$ cat src/rtl/mc_pkg.sv
// Shared encodings for the multi-cycle controller: states, opcodes, ALU source selects and ALUOp.
package mc_pkg;

  typedef logic [3:0] state_t;

  localparam state_t StFetch  = 4'd0;
  localparam state_t StDecode = 4'd1;
  localparam state_t StExecR  = 4'd2;
  localparam state_t StExecI  = 4'd3;
  localparam state_t StAddr   = 4'd4;
  localparam state_t StMemRd  = 4'd5;
  localparam state_t StMemWr  = 4'd6;
  localparam state_t StWbAlu  = 4'd7;
  localparam state_t StWbMem  = 4'd8;
  localparam state_t StBranch = 4'd9;
  localparam state_t StTrap   = 4'd10;

  localparam logic [6:0] OP_R      = 7'b0110011;
  localparam logic [6:0] OP_I      = 7'b0010011;
  localparam logic [6:0] OP_LOAD   = 7'b0000011;
  localparam logic [6:0] OP_STORE  = 7'b0100011;
  localparam logic [6:0] OP_BRANCH = 7'b1100011;

  localparam logic [2:0] F3_BEQ = 3'b000;
  localparam logic [2:0] F3_BNE = 3'b001;

  localparam logic [1:0] SRC_A_PC    = 2'd0;
  localparam logic [1:0] SRC_A_RS1   = 2'd1;
  localparam logic [1:0] SRC_A_OLDPC = 2'd2;

  localparam logic [1:0] SRC_B_RS2  = 2'd0;
  localparam logic [1:0] SRC_B_FOUR = 2'd1;
  localparam logic [1:0] SRC_B_IMM  = 2'd2;

  localparam logic [1:0] ALUOP_ADD    = 2'b00;
  localparam logic [1:0] ALUOP_BRANCH = 2'b01;
  localparam logic [1:0] ALUOP_FUNCT  = 2'b10;

endpackage

$ cat src/rtl/mem_wait_timer.sv
// Counts wait cycles of an outstanding memory request and flags the cycle on which the
// request runs out of budget.
module mem_wait_timer #(
  parameter int unsigned MEM_TIMEOUT = 16
) (
  input  logic clk,
  input  logic rst,
  input  logic clr,
  input  logic req,
  input  logic ready,
  output logic expire
);

  localparam int unsigned CntW = $clog2(MEM_TIMEOUT + 1);
  // The cycle whose increment would reach MEM_TIMEOUT-1 is the last one allowed to wait.
  localparam logic [CntW-1:0] Limit = CntW'(MEM_TIMEOUT - 2);

  logic [CntW-1:0] cnt_q, cnt_d;
  logic            waiting;

  assign waiting = req & ~ready;
  assign expire  = waiting & (cnt_q == Limit);

  always_comb begin
    cnt_d = cnt_q;
    if (clr) begin
      cnt_d = '0;
    end else if (waiting) begin
      cnt_d = cnt_q + CntW'(1);
    end
  end

  always_ff @(posedge clk or posedge rst) begin
    if (rst) begin
      cnt_q <= '0;
    end else begin
      cnt_q <= cnt_d;
    end
  end

endmodule

$ cat src/rtl/multicycle_control.sv
// Multi-cycle RV64 controller: sequences fetch/decode/execute/memory/writeback over a shared
// datapath with a req/ready memory handshake, sticky traps and a retired-instruction counter.
module multicycle_control
  import mc_pkg::*;
#(
  parameter int unsigned OPCODE_WIDTH = 7,
  parameter int unsigned MEM_TIMEOUT  = 16,
  parameter bit          SUPPORT_BNE  = 1'b1,
  parameter int unsigned CNT_WIDTH    = 32
) (
  input  logic                    clk,
  input  logic                    rst,
  input  logic [OPCODE_WIDTH-1:0] opcode,
  input  logic [2:0]              funct3,
  input  logic                    zero,
  input  logic                    mem_ready,
  output logic                    mem_req,
  output logic                    mem_we,
  output logic                    mem_addr_sel,
  output logic                    ir_write,
  output logic                    pc_write,
  output logic                    pc_src,
  output logic [1:0]              alu_src_a,
  output logic [1:0]              alu_src_b,
  output logic [1:0]              alu_op,
  output logic                    reg_write,
  output logic                    mem_to_reg,
  output logic                    illegal,
  output logic                    timeout,
  output logic [3:0]              state_o,
  output logic [CNT_WIDTH-1:0]    instret
);

  state_t               state_q, state_d;
  logic                 illegal_q, timeout_q;
  logic [CNT_WIDTH-1:0] instret_q;
  logic                 set_illegal, retire, expire, timer_clr, branch_taken;

  assign branch_taken = ((funct3 == F3_BEQ) & zero) |
                        (SUPPORT_BNE & (funct3 == F3_BNE) & ~zero);

  // Wait count restarts whenever the state changes or a transfer completes.
  assign timer_clr = (state_d != state_q) | mem_ready;

  mem_wait_timer #(
    .MEM_TIMEOUT(MEM_TIMEOUT)
  ) u_mem_wait_timer (
    .clk   (clk),
    .rst   (rst),
    .clr   (timer_clr),
    .req   (mem_req),
    .ready (mem_ready),
    .expire(expire)
  );

  always_comb begin
    state_d     = state_q;
    set_illegal = 1'b0;
    retire      = 1'b0;
    case (state_q)
      StFetch: begin
        if (mem_ready) begin
          state_d = StDecode;
        end else if (expire) begin
          state_d = StTrap;
        end
      end
      StDecode: begin
        case (opcode)
          OPCODE_WIDTH'(OP_R):      state_d = StExecR;
          OPCODE_WIDTH'(OP_I):      state_d = StExecI;
          OPCODE_WIDTH'(OP_LOAD),
          OPCODE_WIDTH'(OP_STORE):  state_d = StAddr;
          OPCODE_WIDTH'(OP_BRANCH): state_d = StBranch;
          default: begin
            state_d     = StTrap;
            set_illegal = 1'b1;
          end
        endcase
      end
      StExecR, StExecI: state_d = StWbAlu;
      StAddr: state_d = (opcode == OPCODE_WIDTH'(OP_LOAD)) ? StMemRd : StMemWr;
      StMemRd: begin
        if (mem_ready) begin
          state_d = StWbMem;
        end else if (expire) begin
          state_d = StTrap;
        end
      end
      StMemWr: begin
        if (mem_ready) begin
          state_d = StFetch;
          retire  = 1'b1;
        end else if (expire) begin
          state_d = StTrap;
        end
      end
      StWbAlu, StWbMem, StBranch: begin
        state_d = StFetch;
        retire  = 1'b1;
      end
      StTrap:  state_d = StTrap;
      default: state_d = StFetch;
    endcase
  end

  // Outputs are forced low while reset is held so an in-flight request drops immediately.
  always_comb begin
    mem_req      = 1'b0;
    mem_we       = 1'b0;
    mem_addr_sel = 1'b0;
    ir_write     = 1'b0;
    pc_write     = 1'b0;
    pc_src       = 1'b0;
    alu_src_a    = SRC_A_PC;
    alu_src_b    = SRC_B_RS2;
    alu_op       = ALUOP_ADD;
    reg_write    = 1'b0;
    mem_to_reg   = 1'b0;
    if (!rst) begin
      case (state_q)
        StFetch: begin
          mem_req   = 1'b1;
          alu_src_a = SRC_A_PC;
          alu_src_b = SRC_B_FOUR;
          alu_op    = ALUOP_ADD;
          if (mem_ready) begin
            ir_write = 1'b1;
            pc_write = 1'b1;
            pc_src   = 1'b0;
          end
        end
        StDecode: begin
          alu_src_a = SRC_A_OLDPC;
          alu_src_b = SRC_B_IMM;
          alu_op    = ALUOP_ADD;
        end
        StExecR: begin
          alu_src_a = SRC_A_RS1;
          alu_src_b = SRC_B_RS2;
          alu_op    = ALUOP_FUNCT;
        end
        StExecI: begin
          alu_src_a = SRC_A_RS1;
          alu_src_b = SRC_B_IMM;
          alu_op    = ALUOP_FUNCT;
        end
        StAddr: begin
          alu_src_a = SRC_A_RS1;
          alu_src_b = SRC_B_IMM;
          alu_op    = ALUOP_ADD;
        end
        StMemRd: begin
          mem_req      = 1'b1;
          mem_addr_sel = 1'b1;
        end
        StMemWr: begin
          mem_req      = 1'b1;
          mem_we       = 1'b1;
          mem_addr_sel = 1'b1;
        end
        StWbAlu: begin
          reg_write  = 1'b1;
          mem_to_reg = 1'b0;
        end
        StWbMem: begin
          reg_write  = 1'b1;
          mem_to_reg = 1'b1;
        end
        StBranch: begin
          alu_src_a = SRC_A_RS1;
          alu_src_b = SRC_B_RS2;
          alu_op    = ALUOP_BRANCH;
          pc_src    = 1'b1;
          pc_write  = branch_taken;
        end
        default: ;
      endcase
    end
  end

  always_ff @(posedge clk or posedge rst) begin
    if (rst) begin
      state_q   <= StFetch;
      illegal_q <= 1'b0;
      timeout_q <= 1'b0;
      instret_q <= '0;
    end else begin
      state_q <= state_d;
      if (set_illegal) begin
        illegal_q <= 1'b1;
      end
      if (expire) begin
        timeout_q <= 1'b1;
      end
      if (retire) begin
        instret_q <= instret_q + CNT_WIDTH'(1);
      end
    end
  end

  assign illegal = illegal_q;
  assign timeout = timeout_q;
  assign state_o = state_q;
  assign instret = instret_q;

endmodule

$ cat config.mk
export PLATFORM = asap7
export DESIGN_NAME = multicycle_control
export DESIGN_NICKNAME = d
export VERILOG_FILES = /design/src/rtl/mc_pkg.sv /design/src/rtl/mem_wait_timer.sv /design/src/rtl/multicycle_control.sv
export SDC_FILE = /design/constraint.sdc
export NUM_CORES = 1
export LEC_CHECK = 0
export BUFFER_PORTS_ARGS = -buffer_cell BUFx2_ASAP7_75t_R
export CAP_MARGIN = 15
export CORE_MARGIN = 0.75
export CORE_UTILIZATION = 42
export CORNER = TC
export DETAILED_ROUTE_END_ITERATION = 8
export GPL_TIMING_DRIVEN = 0
export PLACE_DENSITY = 0.65
export SLEW_MARGIN = 20
export SYNTH_ARGS = -nofsm -noshare
export SYNTH_HDL_FRONTEND = slang
export SYNTH_HIERARCHICAL = 1
export SYNTH_MINIMUM_KEEP_SIZE = 0
export SYNTH_SLANG_ARGS = --single-unit
$ cat constraint.sdc
# times in ps, capacitances in fF
create_clock -name clk -period 811 [get_ports clk]
set_clock_uncertainty 5 [all_clocks]
set_input_delay 0 -clock clk [delete_from_list [all_inputs] [get_ports clk]]
set_output_delay 0 -clock clk [all_outputs]
set_load 1 [all_outputs]
$ cat asap7_excerpts/config.mk
# From asap7/config.mk (excerpt)
# The design's config.mk overrides what is set with ?=.
export DONT_USE_CELLS          = *x1p*_ASAP7* *xp*_ASAP7*
export DONT_USE_CELLS          += SDF* ICG*
export IO_PLACER_H             ?= M4
export IO_PLACER_V             ?= M5
export PLACE_DENSITY ?= 0.60
export MIN_ROUTING_LAYER       ?= M2
export MIN_CLK_ROUTING_LAYER   ?= M4
export MAX_ROUTING_LAYER       ?= M7
$ cat asap7_excerpts/tech.lef
# From asap7/lef/asap7_tech_1x_201209.lef (excerpt)
LAYER M1
  TYPE ROUTING ;
  DIRECTION VERTICAL ;
  PITCH 0.036 ;
  WIDTH 0.018 ;
END M1
LAYER M2
  TYPE ROUTING ;
  DIRECTION HORIZONTAL ;
  WIDTH 0.018 ;
  PITCH 0.045 0.036 ;
END M2
LAYER M3
  TYPE ROUTING ;
  DIRECTION VERTICAL ;
  PITCH 0.036 ;
  WIDTH 0.018 ;
END M3
LAYER M4
  TYPE ROUTING ;
  DIRECTION HORIZONTAL ;
  PITCH 0.048 ;
  WIDTH 0.024 ;
END M4
LAYER M5
  TYPE ROUTING ;
  DIRECTION VERTICAL ;
  PITCH 0.048 ;
  WIDTH 0.024 ;
END M5
LAYER M6
  TYPE ROUTING ;
  DIRECTION HORIZONTAL ;
  PITCH 0.064 ;
  WIDTH 0.032 ;
END M6
LAYER M7
  TYPE ROUTING ;
  DIRECTION VERTICAL ;
  PITCH 0.064 ;
  WIDTH 0.032 ;
  TYPE ROUTING ;
  DIRECTION VERTICAL ;
END M7
# From asap7/lef/asap7sc7p5t_28_R_1x_220121a.lef (excerpt)
SITE asap7sc7p5t
  CLASS CORE ;
  SIZE 0.054 BY 0.270 ;
END asap7sc7p5t
$ cat asap7_excerpts/setRC.tcl
# From asap7/setRC.tcl (excerpt)
# kohm/um and fF/um, for estimates until the routed wires are extracted.
set_layer_rc -layer M2 -resistance 4.62311E-02 -capacitance 1.84542E-01
set_layer_rc -layer M3 -resistance 3.63251E-02 -capacitance 1.53955E-01
set_layer_rc -layer M4 -resistance 2.03083E-02 -capacitance 1.89434E-01
set_layer_rc -layer M5 -resistance 1.93005E-02 -capacitance 1.71593E-01
set_layer_rc -layer M6 -resistance 1.18619E-02 -capacitance 1.76146E-01
set_layer_rc -layer M7 -resistance 1.25311E-02 -capacitance 1.47030E-01
set_wire_rc -signal -resistance 3.23151E-02 -capacitance 1.73323E-01
set_wire_rc -clock -resistance 5.13971E-02 -capacitance 1.44549E-01
$ cat asap7_excerpts/cells.lib
/* An excerpt, not the whole library; the values are those that the flow read. It holds, for a
   selection of cell families, the type with the most total area after synthesis of the first run.
   Some cells of the worst setup path after synthesis of the first run are included. Delay tables
   are given for some arcs of that path, cut to the rows and columns near its slews and loads. Where
   several tables fit an arc's edges, the slowest sets its delay; tables that set no delay on this
   path are left out. Further tables are examples, with their first few index points only. All files
   have the units and conditions of the first. Other cells, attributes and tables are omitted. */
/* asap7/lib/NLDM/asap7sc7p5t_AO_RVT_TT_nldm_211120.lib.gz */
library (asap7sc7p5t_AO_RVT_TT_nldm_211120) {
  delay_model : table_lookup;
  capacitive_load_unit (1,ff);
  leakage_power_unit : "1pW";
  time_unit : "1ps";
  voltage_unit : "1V";
  input_threshold_pct_fall : 50;
  input_threshold_pct_rise : 50;
  nom_temperature : 25;
  nom_voltage : 0.7;
  output_threshold_pct_fall : 50;
  output_threshold_pct_rise : 50;
  slew_lower_threshold_pct_fall : 10;
  slew_lower_threshold_pct_rise : 10;
  slew_upper_threshold_pct_fall : 90;
  slew_upper_threshold_pct_rise : 90;
  operating_conditions (PVT_0P7V_25C) {
    process : 1;
    temperature : 25;
    voltage : 0.7;
  }
  lu_table_template (delay_template_7x7_x1) {
    variable_1 : input_net_transition;
    variable_2 : total_output_net_capacitance;
  }
  cell (AO21x1_ASAP7_75t_R) {
    area : 0.08748;
    pin (Y) {
      direction : output;
      function : "(A1 * A2) + (B)";
      timing () {
        related_pin : "B";
        timing_sense : positive_unate;
        timing_type : combinational;
        when : "(!A1 * A2)";
        cell_fall (delay_template_7x7_x1) {
          index_1 ("5, 10");
          index_2 ("0.72, 1.44, 2.88");
          values ( \
            "20.81, 23.8612, 29.1279", \
            "22.0584, 25.1099, 30.3734" \
          );
        }
      }
    }
    pin (A1) {
      direction : input;
      capacitance : 0.556025;
    }
    pin (A2) {
      direction : input;
      capacitance : 0.57002;
    }
    pin (B) {
      direction : input;
      capacitance : 0.570737;
    }
  }
}
/* asap7/lib/NLDM/asap7sc7p5t_INVBUF_RVT_TT_nldm_220122.lib.gz */
library (asap7sc7p5t_INVBUF_RVT_TT_nldm_211120) {
  lu_table_template (delay_template_7x7_x1) {
    variable_1 : input_net_transition;
    variable_2 : total_output_net_capacitance;
  }
  cell (INVx1_ASAP7_75t_R) {
    area : 0.04374;
    leakage_power () {
      value : 51.1588;
    }
    pin (Y) {
      direction : output;
      function : "!A";
      timing () {
        related_pin : "A";
        timing_sense : negative_unate;
        timing_type : combinational;
        cell_rise (delay_template_7x7_x1) {
          index_1 ("5, 10, 20");
          index_2 ("1.44, 2.88, 5.76, 11.52, 23.04, 46.08");
          values ( \
            "9.84125, 15.5755, 26.9756, 49.6911, 95.0852, 185.841", \
            "11.6159, 17.3129, 28.738, 51.4415, 96.774, 187.526", \
            "15.2686, 21.1646, 32.4575, 55.0418, 100.506, 191.151" \
          );
        }
      }
    }
    pin (A) {
      direction : input;
      capacitance : 0.619928;
    }
  }
}
/* asap7/lib/NLDM/asap7sc7p5t_SEQ_RVT_TT_nldm_220123.lib */
library (asap7sc7p5t_SEQ_RVT_TT_nldm_220123) {
  power_lut_template (passive_power_template_7x1) {
    variable_1 : input_transition_time;
  }
  cell (DFFASRHQNx1_ASAP7_75t_R) {
    area : 0.37908;
    leakage_power () {
      value : 288.555;
    }
    pin (QN) {
      direction : output;
      function : "IQN";
    }
    pin (CLK) {
      direction : input;
      capacitance : 0.462899;
      internal_power () {
        when : "(!D * !RESETN * !SETN * !QN)";
        rise_power (passive_power_template_7x1) {
          index_1 ("5, 10");
          values ( \
            "0.267014, 0.264108" \
          );
        }
      }
    }
    pin (D) {
      direction : input;
      capacitance : 0.561679;
    }
    pin (RESETN) {
      direction : input;
      capacitance : 0.73979;
    }
    pin (SETN) {
      direction : input;
      capacitance : 1.07945;
    }
    ff (IQN,IQNN) {
      clear : "!SETN";
      clocked_on : "CLK";
      next_state : "!D";
      preset : "!RESETN";
    }
  }
}
/* asap7/lib/NLDM/asap7sc7p5t_SIMPLE_RVT_TT_nldm_211120.lib.gz */
library (asap7sc7p5t_SIMPLE_RVT_TT_nldm_211120) {
  lu_table_template (delay_template_7x7_x1) {
    variable_1 : input_net_transition;
    variable_2 : total_output_net_capacitance;
  }
  power_lut_template (power_template_7x7_x1) {
    variable_1 : input_transition_time;
    variable_2 : total_output_net_capacitance;
  }
  cell (AND4x1_ASAP7_75t_R) {
    area : 0.10206;
    pin (Y) {
      direction : output;
      function : "(A * B * C * D)";
      timing () {
        related_pin : "D";
        timing_sense : positive_unate;
        timing_type : combinational;
        cell_fall (delay_template_7x7_x1) {
          index_1 ("20, 40");
          index_2 ("0.72, 1.44, 2.88");
          values ( \
            "21.4189, 24.1359, 29.1128", \
            "27.3522, 30.1761, 35.2053" \
          );
        }
      }
    }
    pin (A) {
      direction : input;
      capacitance : 0.59462;
    }
    pin (B) {
      direction : input;
      capacitance : 0.552521;
    }
    pin (C) {
      direction : input;
      capacitance : 0.549304;
    }
    pin (D) {
      direction : input;
      capacitance : 0.567779;
    }
  }
  cell (NOR2x1_ASAP7_75t_R) {
    area : 0.08748;
    pin (Y) {
      direction : output;
      function : "(!A * !B)";
      timing () {
        related_pin : "A";
        timing_sense : negative_unate;
        timing_type : combinational;
        cell_fall (delay_template_7x7_x1) {
          index_1 ("20, 40");
          index_2 ("0.72, 1.44, 2.88");
          values ( \
            "13.661, 16.4268, 21.2972", \
            "18.1092, 21.9899, 28.065" \
          );
        }
      }
    }
    pin (A) {
      direction : input;
      capacitance : 1.00136;
    }
    pin (B) {
      direction : input;
      capacitance : 1.01718;
    }
  }
  cell (OR2x2_ASAP7_75t_R) {
    area : 0.08748;
    pin (Y) {
      direction : output;
      function : "(A) + (B)";
      timing () {
        related_pin : "B";
        timing_sense : positive_unate;
        timing_type : combinational;
        cell_rise (delay_template_7x7_x1) {
          index_1 ("10, 20, 40, 80");
          index_2 ("1.44, 2.88, 5.76, 11.52");
          values ( \
            "19.582, 23.0386, 29.118, 40.7352", \
            "22.9323, 26.2979, 32.3602, 43.7692", \
            "28.5069, 31.9444, 38.0688, 49.646", \
            "36.1369, 39.7059, 45.89, 57.5065" \
          );
        }
      }
    }
    pin (A) {
      direction : input;
      capacitance : 0.506717;
    }
    pin (B) {
      direction : input;
      capacitance : 0.520764;
    }
  }
  cell (XNOR2x2_ASAP7_75t_R) {
    area : 0.16038;
    leakage_power () {
      value : 236.537;
    }
    pin (Y) {
      direction : output;
      function : "(A * B) + (!A * !B)";
      timing () {
        related_pin : "B";
        timing_sense : negative_unate;
        timing_type : combinational;
        when : "!A";
        cell_rise (delay_template_7x7_x1) {
          index_1 ("5, 10");
          index_2 ("1.44, 2.88");
          values ( \
            "28.2009, 31.5034", \
            "29.7374, 33.0178" \
          );
        }
      }
      internal_power () {
        related_pin : "B";
        when : "!A";
        rise_power (power_template_7x7_x1) {
          index_1 ("5, 10");
          index_2 ("1.44, 2.88");
          values ( \
            "0.489691, 0.497529", \
            "0.485732, 0.493245" \
          );
        }
      }
    }
    pin (A) {
      direction : input;
      capacitance : 0.972655;
    }
    pin (B) {
      direction : input;
      capacitance : 0.940348;
    }
  }
}
Word level (Yosys, flattened, before mapping). Index checks and enable logic that the tools add are counted.

Add/sub/neg operators: 2. $mul: 0. Div/mod/pow operators: 0. Magnitude comparators: 0. Equality and inequality tests: 18. Shift operators: 0. Muxes and demuxes: 35. Bitwise gates (word level): 8. Reductions and logical operators: 12.

Operators by type and width (count): $add A32 B1 Y32 const B (1); $pmux W4 S7 (1); $mux W1 (18); $eq A4 B3 Y1 const B (4); $mux W4 (4); $pmux W4 S4 (1); $eq A7 B6 Y1 const B (2); $eq A4 B4 Y1 const B (3); $pmux W2 S2 (3); $mux W5 (2); $reduce_or A3 Y1 (3); $eq A4 B2 Y1 const B (2); $mux W2 (4); $reduce_or A2 Y1 (4); $eq A7 B2 Y1 const B (1); $eq A7 B5 Y1 const B (1); $eq A7 B7 Y1 const B (1); $add A5 B1 Y5 const B (1); $eq A5 B4 Y1 const B (1); $reduce_or A5 Y1 (1); $and A1 B1 Y1 (4); $eq A4 B1 Y1 const B (1); $logic_not A4 Y1 (1); $ne A4 B4 Y1 (1); other kinds (7) (10).

Flip-flop bits (word level): 43. Latch bits: 0. RAM bits: 0. Memory bits (read-only): 0. Input bits: 14. Output and inout bits: 52. Logic and storage cells: 80. Memories kept: 0.

Depth between registers and ports, before layout. Gate-level depths: netlist of the first run.

Word-level depth: 12. Mapped depth: 17.

Hierarchy. Netlist of the first run, hierarchy kept.

Modules (own cells, without submodules): multicycle_control (instances 1, cells an instance 245, area an instance 34.409 µm², sequential area each 14.405 µm²); mem_wait_timer (instances 1, cells an instance 28, area an instance 4.126 µm², sequential area each 1.895 µm²).

Least setup slack after synthesis of the first run. OpenSTA, ideal clock, no wires.

Path type: input to register. From: in rst. To: reg u_mem_wait_timer.cnt_q[2]. Arrival time: 486.4 ps. Data required time: 785.9 ps. Setup slack: 299.5 ps. Stages: 14. Path through: INVx1 > AND4x1 > OR2x2 > AND2x2 > AND5x1 > NOR2x1 > AND4x1 > AO21x1 > AO221x1 > BUFx2 > XNOR2x2 > NAND3x1 > INVx1 > AND3x2.

Longest elaborated chain between the ends: 9.

Ends and longest elaborated chain: start: declaration (RTL line multicycle_control.sv:12) `input logic rst,`; $mux W1 (*) (RTL line multicycle_control.sv:120) `if (!rst) begin`; named net mem_req (RTL line multicycle_control.sv:17) `output logic mem_req,`; $and A1 B1 Y1 (*) (RTL line mem_wait_timer.sv:21) `assign waiting = req & ~ready;`; $and A1 B1 Y1 (*) (RTL line mem_wait_timer.sv:22) `assign expire = waiting & (cnt_q == Limit);`; named net expire (RTL line multicycle_control.sv:37) `logic set_illegal, retire, expire, timer_clr, branch_taken;`; $mux W4 (*) (RTL line multicycle_control.sv:64, multicycle_control.sv:86, multicycle_control.sv:94); $mux W4, on equally long branches (RTL line multicycle_control.sv:91, multicycle_control.sv:62, multicycle_control.sv:84); $pmux W4 S7 (*) (RTL line multicycle_control.sv:60) `case (state_q)`; named net state_d[0] (RTL line multicycle_control.sv:34) `state_t state_q, state_d;`; $ne A4 B4 Y1 (*) (RTL line multicycle_control.sv:43) `assign timer_clr = (state_d != state_q) | mem_ready;`; $or A1 B1 Y1 (*) (RTL line multicycle_control.sv:43); named net timer_clr (RTL line multicycle_control.sv:37); $mux W5 or $reduce_bool A2 Y1 (tied branches); end signal: assignment (RTL line mem_wait_timer.sv:37) `cnt_q <= cnt_d;`; end: declaration (RTL line mem_wait_timer.sv:18) `logic [CntW-1:0] cnt_q, cnt_d;`.

Mark *: on every way through the listed nets, which the timed path passes. The rest lies on a longest branch. A chain may end at the register's enable or synchronous reset.

Final worst setup path of the first run.
From: reg state_q[0], in the netlist state_o[0]. To: reg u_mem_wait_timer.cnt_q[2].

Longest elaborated chain between the ends: 12.

Ends and longest elaborated chain: start: declaration (RTL line multicycle_control.sv:34); start signal: assignment (RTL line multicycle_control.sv:184) `state_q <= StFetch;`; start signal: assignment (RTL line multicycle_control.sv:189) `state_q <= state_d;`; $eq A4 B3 Y1 or $logic_not A4 Y1 (tied branches) (RTL line multicycle_control.sv:121) `case (state_q)`; $reduce_or A3 Y1 (no source line) (*); $mux W1 (*) (RTL line multicycle_control.sv:121); $mux W1 (*) (RTL line multicycle_control.sv:120); $and A1 B1 Y1 (*) (RTL line mem_wait_timer.sv:21); $and A1 B1 Y1 (*) (RTL line mem_wait_timer.sv:22); named net expire (RTL line multicycle_control.sv:37); $mux W4 (*) (RTL line multicycle_control.sv:64, multicycle_control.sv:86, multicycle_control.sv:94); $mux W4, on equally long branches (RTL line multicycle_control.sv:91, multicycle_control.sv:62, multicycle_control.sv:84); $pmux W4 S7 (*) (RTL line multicycle_control.sv:60); named net state_d[0] (RTL line multicycle_control.sv:34); $ne A4 B4 Y1 (*) (RTL line multicycle_control.sv:43); $or A1 B1 Y1 (*) (RTL line multicycle_control.sv:43); named net timer_clr (RTL line multicycle_control.sv:37); $mux W5 or $reduce_bool A2 Y1 (tied branches).

Marked as above.

Use of the excerpt's cells after synthesis of the first run.
Instances and area: DFFASRHQNx1 (count 43, total area 16.300 µm²); XNOR2x2 (count 26, total area 4.170 µm²); INVx1 (count 48, total area 2.100 µm²); OR2x2 (count 11, total area 0.962 µm²); NOR2x1 (count 10, total area 0.875 µm²); AND4x1 (count 7, total area 0.714 µm²); AO21x1 (count 6, total area 0.525 µm²); other types (28) (count 122, total area 12.889 µm²); total (count 273, total area 38.535 µm²).

Slew, load and delay along the worst setup path after synthesis of the first run. OpenSTA, ideal clock, no wires.

Path type: input to register. Arrival at the input port: 0.0 ps.

Arcs: INVx1 (timing arc A -> Y, edge in and out fall -> rise, input transition 0.0 ps, output load 31.37 fF, cell delay 126.2 ps, arrival at the output 126.2 ps); AND4x1 (timing arc C -> Y, edge in and out rise -> rise, input transition 274.9 ps, output load 1.52 fF, cell delay 61.2 ps, arrival at the output 187.4 ps); OR2x2 (timing arc B -> Y, edge in and out rise -> rise, input transition 26.1 ps, output load 3.70 fF, cell delay 29.7 ps, arrival at the output 217.2 ps); AND2x2 (timing arc A -> Y, edge in and out rise -> rise, input transition 20.7 ps, output load 0.47 fF, cell delay 20.9 ps, arrival at the output 238.0 ps); AND5x1 (timing arc D -> Y, edge in and out rise -> rise, input transition 7.9 ps, output load 2.51 fF, cell delay 47.5 ps, arrival at the output 285.5 ps); NOR2x1 (timing arc A -> Y, edge in and out rise -> fall, input transition 31.9 ps, output load 1.51 fF, cell delay 20.0 ps, arrival at the output 305.5 ps); AND4x1 (timing arc D -> Y, edge in and out fall -> fall, input transition 20.7 ps, output load 0.57 fF, cell delay 21.1 ps, arrival at the output 326.6 ps); AO21x1 (timing arc B -> Y, edge in and out fall -> fall, input transition 8.4 ps, output load 0.52 fF, cell delay 20.8 ps, arrival at the output 347.4 ps); AO221x1 (timing arc B1 -> Y, edge in and out fall -> fall, input transition 8.9 ps, output load 0.53 fF, cell delay 26.9 ps, arrival at the output 374.3 ps); BUFx2 (timing arc A -> Y, edge in and out fall -> fall, input transition 11.1 ps, output load 1.39 fF, cell delay 20.4 ps, arrival at the output 394.8 ps); XNOR2x2 (timing arc B -> Y, edge in and out fall -> rise, input transition 9.5 ps, output load 1.29 fF, cell delay 29.3 ps, arrival at the output 424.1 ps); NAND3x1 (timing arc A -> Y, edge in and out rise -> fall, input transition 12.7 ps, output load 0.62 fF, cell delay 8.7 ps, arrival at the output 432.8 ps); INVx1 (timing arc A -> Y, edge in and out fall -> rise, input transition 10.8 ps, output load 3.71 fF, cell delay 20.9 ps, arrival at the output 453.7 ps); AND3x2 (timing arc A -> Y, edge in and out rise -> rise, input transition 34.8 ps, output load 0.56 fF, cell delay 32.7 ps, arrival at the output 486.4 ps).

Arrival time: 486.4 ps. Data required time: 785.9 ps. Setup slack: 299.5 ps.

==> impl_metrics.json, run 1 <==
{
  "fp.coreArea_um2": 90.3,
  "initial_utilization": 0.427,
  "routed_wire_length_per_instance_um": 1.50,
  "synth_simple_gate_area_share": 0.237,
  "drtPass1Iterations": 2,
  "cts_buffer_depth": 2,
  "cp.buffers_inverters": 4,
  "critical_path.cell_chain": "BUFx2 > BUFx2 > XOR2x2 > AND4x1 > OR2x2 > AND2x2 > AND5x1 > NOR2x1 > AND4x1 > AO21x1 > AO221x1 > BUFx2 > XNOR2x2 > NAND3x1 > INVx1 > AND3x2",
  "place.detailed.hpwl_um": 537,
  "clockRootBuffer": "BUFx2_ASAP7_75t_R",
  "starting_drt_drc_count": 68,
  "critical_path.most_common_cell": "BUFx2_ASAP7_75t_R",
  "timing.final.max_slew_violations": 0,
  "gp_congestion": 0.531,
  "grt_pass1_wl_um": 1210,
  "number_of_nets_in_the_finished_design": 412,
  "portBuffers": 65,
  "power_density_nw_per_um2": 5140,
  "synth.avg_cell_area_um2": 0.141,
  "start_point_of_the_worst_min_delay_path": "opcode[3]",
  "cts_setup_buffers": 0,
  "htree_num_levels": 2,
  "synthDistinctLibCells": 35,
  "synth-compound-area-share": 0.110,
  "postSynth.asyncResetShare": 1.00,
  "grt_max_degree": 24,
  "synth.yosys.seq_area_share": 0.423,
  "period_needed_ps": 541,
  "path_delay_family": "simple AND/OR/NAND/NOR gates",
  "yosys_most_used_dff": "DFFASRHQNx1_ASAP7_75t_R",
  "row_count": 35,
  "totalNegativeSetupSlack_ps": 0,
  "clk_pin_slew_worst_paths_ps": 43,
  "final_util": 0.542,
  "syn-cell-area_um2": 38.5,
  "largest_family_of_logic_cells_by_synthesized_area": "simple AND/OR/NAND/NOR gates",
  "critical_path_arrival_ps": 577,
  "postSynthCellCount": 273,
  "vias": 2764,
  "ff2ff_path_depth": 16,
  "min_to": "state_o[2]",
  "cts.sink_count": 43,
  "worst_voltage_drop_across_the_vdd_grid_v": 0.00130,
  "drc": 0,
  "grt_overflow_total": 0,
  "critPathMaxStageDelay_ps": 62,
  "critical_path_maximum_fanout": 10,
  "vias_in_the_first_global_route": 2744,
  "route.detailed.vias_per_inst": 5.89,
  "timing.final.crit_share": 0.667,
  "timing.hold.worst.class": "in -> reg",
  "synth-seq-cells": 43,
  "maxClockFrequency_ghz": 1.85,
  "cpMaxStageDelayCell": "DFFASRHQNx1_ASAP7_75t_R",
  "max_cap_violations": 0,
  "antenna_left": 0,
  "chipHeight_um": 11.1,
  "worst-r2r-setup-slack_ps": 270,
  "final_hold_viol_count": 0,
  "synth_xor_area_frac": 0.143,
  "clk-insertion-delay-late_ps": 57,
  "antenna-diode-count": 0,
  "power.static_leakage_nw": 39.7,
  "worstMarginPinSlew_ps": 106,
  "mostFrequentLayoutCell": "BUFx2_ASAP7_75t_R",
  "globalRouteTotalUtil": 0.0730,
  "required_ps": 847,
  "drive_above_1_share": 0.429,
  "critical_path.endpoint_type": "flop",
  "run_status": "finished, final reports clean",
  "rr_startpoint": "state_o[0]",
  "path_class": "reg -> reg",
  "regToRegEndpoint": "u_mem_wait_timer/cnt_q[2]",
  "syn2layout_area_growth_pct": 27.0,
  "die-width_um": 11.1,
  "cts_tree": "built",
  "slew-limit-headroom": 0.669,
  "unrepaired_setup_endpoints_after_global_routing": "no",
  "routed_wirelength_um": 703,
  "die_area_um2": 123,
  "synth_fa_ha_area_frac": 0.00341,
  "worstHoldPathCells": 5,
  "critical_path.startpoint": "state_o[0]",
  "pin_count": 66,
  "cts-buffers-inserted": 5,
  "final_cell_mix": "BUFx2_ASAP7_75t_R (92), INVx1_ASAP7_75t_R (47), DFFASRHQNx1_ASAP7_75t_R (43), TIEHIx1_ASAP7_75t_R (43), XNOR2x2_ASAP7_75t_R (26)",
  "ys.warnings.count": 33,
  "finalSetupViolCount": 0,
  "crit_path_start_kind": "flop"
}
Yosys cell counts (2+ instances only):
cell type                number  area share
OR4x1_ASAP7_75t_R            13       0.034
OR2x2_ASAP7_75t_R            11       0.025
AND2x4_ASAP7_75t_R            2      0.0076
NOR2x1_ASAP7_75t_R           10       0.023
OR3x1_ASAP7_75t_R            15       0.034
AND5x1_ASAP7_75t_R            2      0.0061
AO21x1_ASAP7_75t_R            6       0.014
DFFASRHQNx1_ASAP7_75t_R      43        0.42
XOR2x2_ASAP7_75t_R            3       0.012
OR5x1_ASAP7_75t_R             6       0.018
AO211x2_ASAP7_75t_R           2       0.012
XNOR2x2_ASAP7_75t_R          26        0.11
OA211x2_ASAP7_75t_R           4       0.012
TIEHIx1_ASAP7_75t_R           2      0.0023
AND3x1_ASAP7_75t_R           12       0.027
INVx1_ASAP7_75t_R            48       0.054
AO32x1_ASAP7_75t_R            2      0.0061
NAND2x1_ASAP7_75t_R           2      0.0045
XNOR2x1_ASAP7_75t_R           5       0.023
AOI21x1_ASAP7_75t_R           2      0.0061
OAI21x1_ASAP7_75t_R           9       0.027
BUFx2_ASAP7_75t_R            11       0.021
OA21x2_ASAP7_75t_R            8       0.021
INVx2_ASAP7_75t_R             2      0.0030
AND4x1_ASAP7_75t_R            7       0.019
AND2x2_ASAP7_75t_R           11       0.025
power breakdown:
group / switching, W / internal [W] / total [W]
combinational: 0.0000659 / 0.0000698 / 0.000136
sequential: 0.0000115 / 0.0000696 / 0.0000811
clock: 0.0000216 / 0.0000128 / 0.0000344
timing repair:
action | 4_1_cts | 5_1_grt
hold buffers | 11 | 0
gates resized for setup | 0 | 0
hold endpoints to repair | 27 | 0
cell type report:
cell class / count / area [um2]
Fill cell: 533 / 41.4
Multi-Input combinational cell: 166 / 19.0
Sequential cell: 43 / 16.3
Timing Repair Buffer: 77 / 5.80
Inverter: 50 / 2.23
Tap cell: 70 / 2.04
Tie cell: 43 / 1.88
Buffer: 12 / 0.889
Clock buffer: 6 / 0.569
Clock inverter: 2 / 0.175
per-stage QoR:
stage	cell area, um2	cells	hold slack [ps]	total power, W	worst slack (ps)
after floorplan	40.3	314	-15.5	0.000188	300
after global placement	47.1	449	11.8	0.000217	213
after detailed placement	47.4	450	14.1	0.000218	274
after CTS	48.9	469	2.02	0.000253	268
after global routing	48.9	469	1.63	0.000262	253
final	48.9	469	4.47	0.000251	270
sequential cells by signal, summed over array words and instances (netlist names):
name                    count
illegal                     1
state_o                     4
instret                    32
u_mem_wait_timer/cnt_q      5
timeout                     1
tightest hold or removal path: stages:
cell	delay (ps)
BUFx2_ASAP7_75t_R	14
OR4x1_ASAP7_75t_R	24
OR3x1_ASAP7_75t_R	23
BUFx2_ASAP7_75t_R	19
OAI21x1_ASAP7_75t_R	7
layer usage:
metal | GRT usage | wire length [um]
M2 | 0.163 | 284
M3 | 0.146 | 337
M4 | 0.0332 | 67
M5 | 0.0154 | 15
M6 | 0 | 0
M7 | 0 | 0
logic make-up after synthesis:
group                      Yosys count
adders and majority gates            1
buffers and inverters               62
and+or+nand+nor                     95
DFF                                 43
other                                2
AOI/OAI and AO/OA                   36
xor gates and xnor gates            34
how the worst max path moves through the flow:
stage,to,slack [ps],cells after the start
6_report,u_mem_wait_timer/cnt_q[2],270,16
5_1_grt,u_mem_wait_timer/cnt_q[2],253,16
4_1_cts,u_mem_wait_timer/cnt_q[2],268,16
3_5_place_dp,u_mem_wait_timer/cnt_q[2],274,16
3_3_place_gp,u_mem_wait_timer/cnt_q[2],213,15
2_1_floorplan,u_mem_wait_timer/cnt_q[2],300,14
No activity file was read; power rests on OpenSTA's default activity.
==> run 2, diff against run 1 <==
==> constraint.sdc (replaced) <==
# times in ps, capacitances in fF
create_clock -name clk -period 500 [get_ports clk]
set_clock_uncertainty 5 [all_clocks]
set_input_delay 0 -clock clk [delete_from_list [all_inputs] [get_ports clk]]
set_output_delay 0 -clock clk [all_outputs]
set_load 1 [all_outputs]
==> impl_metrics.json, run 2 (synthesis results as in run 1) <==
{
  "run_status": "finished, final reports clean",
  "worst_hold_slack_ps": 6.27,
  "maxClockFrequency_ghz": 2.05,
  "path_class": "reg -> reg",
  "drtPass1Iterations": 3,
  "worst-r2r-setup-slack_ps": 11,
  "worst_voltage_drop_across_the_vdd_grid_v": 0.00205,
  "rr_startpoint": "state_o[1]",
  "place.detailed.hpwl_um": 533,
  "postLayoutCellArea_um2": 49.1,
  "largest_reg_flops": 32,
  "placed_area_um2": 47.2,
  "vias": 2799,
  "wl_m2_um": 273,
  "initial_utilization": 0.427,
  "globalRouteTotalUtil": 0.0748,
  "timing.hold.worst.class": "in -> reg",
  "unrepaired_setup_endpoints_after_global_routing": "no",
  "final_hold_viol_count": 0,
  "clockRootBuffer": "BUFx2_ASAP7_75t_R",
  "ff2ff_path_depth": 16,
  "critPathCapture": "u_mem_wait_timer/cnt_q[2]",
  "period_needed_ps": 489,
  "mostFrequentLayoutCell": "BUFx2_ASAP7_75t_R",
  "die-width_um": 11.1,
  "critical_path_maximum_fanout": 10,
  "placed_cells_incl_taps": 449,
  "required_ps": 535,
  "syn2layout_area_growth_pct": 27.5,
  "m4_length_um": 67,
  "timing.final.crit_share": 0.977,
  "worstMarginPinSlew_ps": 195,
  "fp.coreArea_um2": 90.3,
  "portBuffers": 65,
  "final_cell_count_no_fill": 470,
  "clk_pin_slew_worst_paths_ps": 39,
  "power.static_leakage_nw": 39.9,
  "antenna_left": 0,
  "critical_path_arrival_ps": 524,
  "final_cell_mix": "BUFx2_ASAP7_75t_R (88), INVx1_ASAP7_75t_R (46), DFFASRHQNx1_ASAP7_75t_R (43), TIEHIx1_ASAP7_75t_R (43), XNOR2x2_ASAP7_75t_R (26)",
  "routed_wirelength_um": 713,
  "cts-buffers-inserted": 5,
  "timing.final.max_slew_violations": 0,
  "grt_overflow_total": 0,
  "grt_max_degree": 45,
  "crit_path_start_kind": "flop",
  "antenna-diode-count": 0,
  "route.m3.wl_um": 354,
  "critical_path.endpoint_type": "flop",
  "die_area_um2": 123,
  "max_cap_violations": 0,
  "pin_count": 66,
  "row_count": 35,
  "htree_num_levels": 2,
  "number_of_nets_in_the_finished_design": 413,
  "final_util": 0.544,
  "gp_congestion": 0.534,
  "starting_drt_drc_count": 75,
  "slew-limit-headroom": 0.390,
  "finalSetupViolCount": 0,
  "power_density_nw_per_um2": 8420,
  "routed_wire_length_per_instance_um": 1.52,
  "cts.sink_count": 43,
  "clk-insertion-delay-late_ps": 55,
  "drive_above_1_share": 0.435,
  "chipHeight_um": 11.1,
  "vias_in_the_first_global_route": 2729,
  "drc": 0,
  "route.detailed.vias_per_inst": 5.96,
  "regToRegEndpoint": "u_mem_wait_timer/cnt_q[2]",
  "grt_pass1_wl_um": 1230,
  "cts_tree": "built",
  "cts_buffer_depth": 2,
  "critical_path.startpoint": "state_o[1]"
}
-- run 2: power breakdown --
group	internal, W	total [W]	switching [W]	leakage [nW]
sequential	0.000113	0.000132	0.0000187	7.83
clock	0.0000215	0.0000550	0.0000335	0.819
combinational	0.000119	0.000227	0.000108	31.3
total	0.000254	0.000414	0.000160	39.9
-- run 2: worst min path at each step --
| stage | startpoint | to | cells after the start |
|---|---|---|---|
| after CTS | opcode[3] | state_o[2] | 5 |
| after floorplan | rst | u_mem_wait_timer/cnt_q[0] | 1 |
| after detailed placement | rst | u_mem_wait_timer/cnt_q[0] | 2 |
| after global routing | opcode[5] | state_o[0] | 5 |
| final | opcode[5] | state_o[0] | 5 |
| after global placement | rst | u_mem_wait_timer/cnt_q[0] | 2 |
-- run 2: cell type report --
class / count / area, um2
flip-flops and latches: 43 / 16.3
tie cells: 43 / 1.88
fillers: 521 / 41.2
plain buffers: 11 / 0.933
clock inverters: 1 / 0.0875
inverters: 50 / 2.25
clock buffers: 7 / 0.642
repair buffers: 79 / 5.80
well taps: 70 / 2.04
multi-input cells: 166 / 19.2
-- run 2: critical path: stages (launching register included) --
cell and delay (ps):
DFFASRHQNx1_ASAP7_75t_R 62, BUFx3_ASAP7_75t_R 26, BUFx6f_ASAP7_75t_R 23, XOR2x2_ASAP7_75t_R 34, AND4x1_ASAP7_75t_R 35, OR2x2_ASAP7_75t_R 24
AND2x2_ASAP7_75t_R 20, AND5x2_ASAP7_75t_R 45, NOR2x1_ASAP7_75t_R 18, AND4x1_ASAP7_75t_R 21, AO21x1_ASAP7_75t_R 22, AO221x1_ASAP7_75t_R 27
BUFx2_ASAP7_75t_R 21, XNOR2x2_ASAP7_75t_R 30, NAND3x1_ASAP7_75t_R 12, INVx2_ASAP7_75t_R 16, AND3x2_ASAP7_75t_R 30
-- run 2: timing repair --
item | 4_1_cts | 5_1_grt
endpoints found under the hold margin | 49 | 0
pin swaps | 2 | 2
gates resized for setup | 5 | 2
hold buffers | 11 | 0
cloned | 0 | 0
setup buffers | 1 | 2
setup endpoints to repair | 5 | 2
-- run 2: metrics by stage --
| stage | setup slack [ps] | TNS [ps] | power [W] |
|---|---|---|---|
| floorplan | 4.48 | 0 | 0.000305 |
| global placement | -20.8 | -77.6 | 0.000353 |
| detailed placement | -21.6 | -77.9 | 0.000355 |
| CTS | 3.45 | 0 | 0.000412 |
| global route | 1.20 | 0 | 0.000432 |
| finish | 11.3 | 0 | 0.000414 |
-- run 2: layer usage --
| metal | vias to the layer above | GRT usage | share of wire |
|---|---|---|---|
| M1 | 1101 | - | - |
| M2 | 1522 | 0.166 | 0.38 |
| M3 | 153 | 0.150 | 0.50 |
| M4 | 23 | 0.0319 | 0.094 |
| M5 | 0 | 0.0181 | 0.025 |
| M6 | 0 | 0 | 0 |
| M7 | - | 0 | 0 |
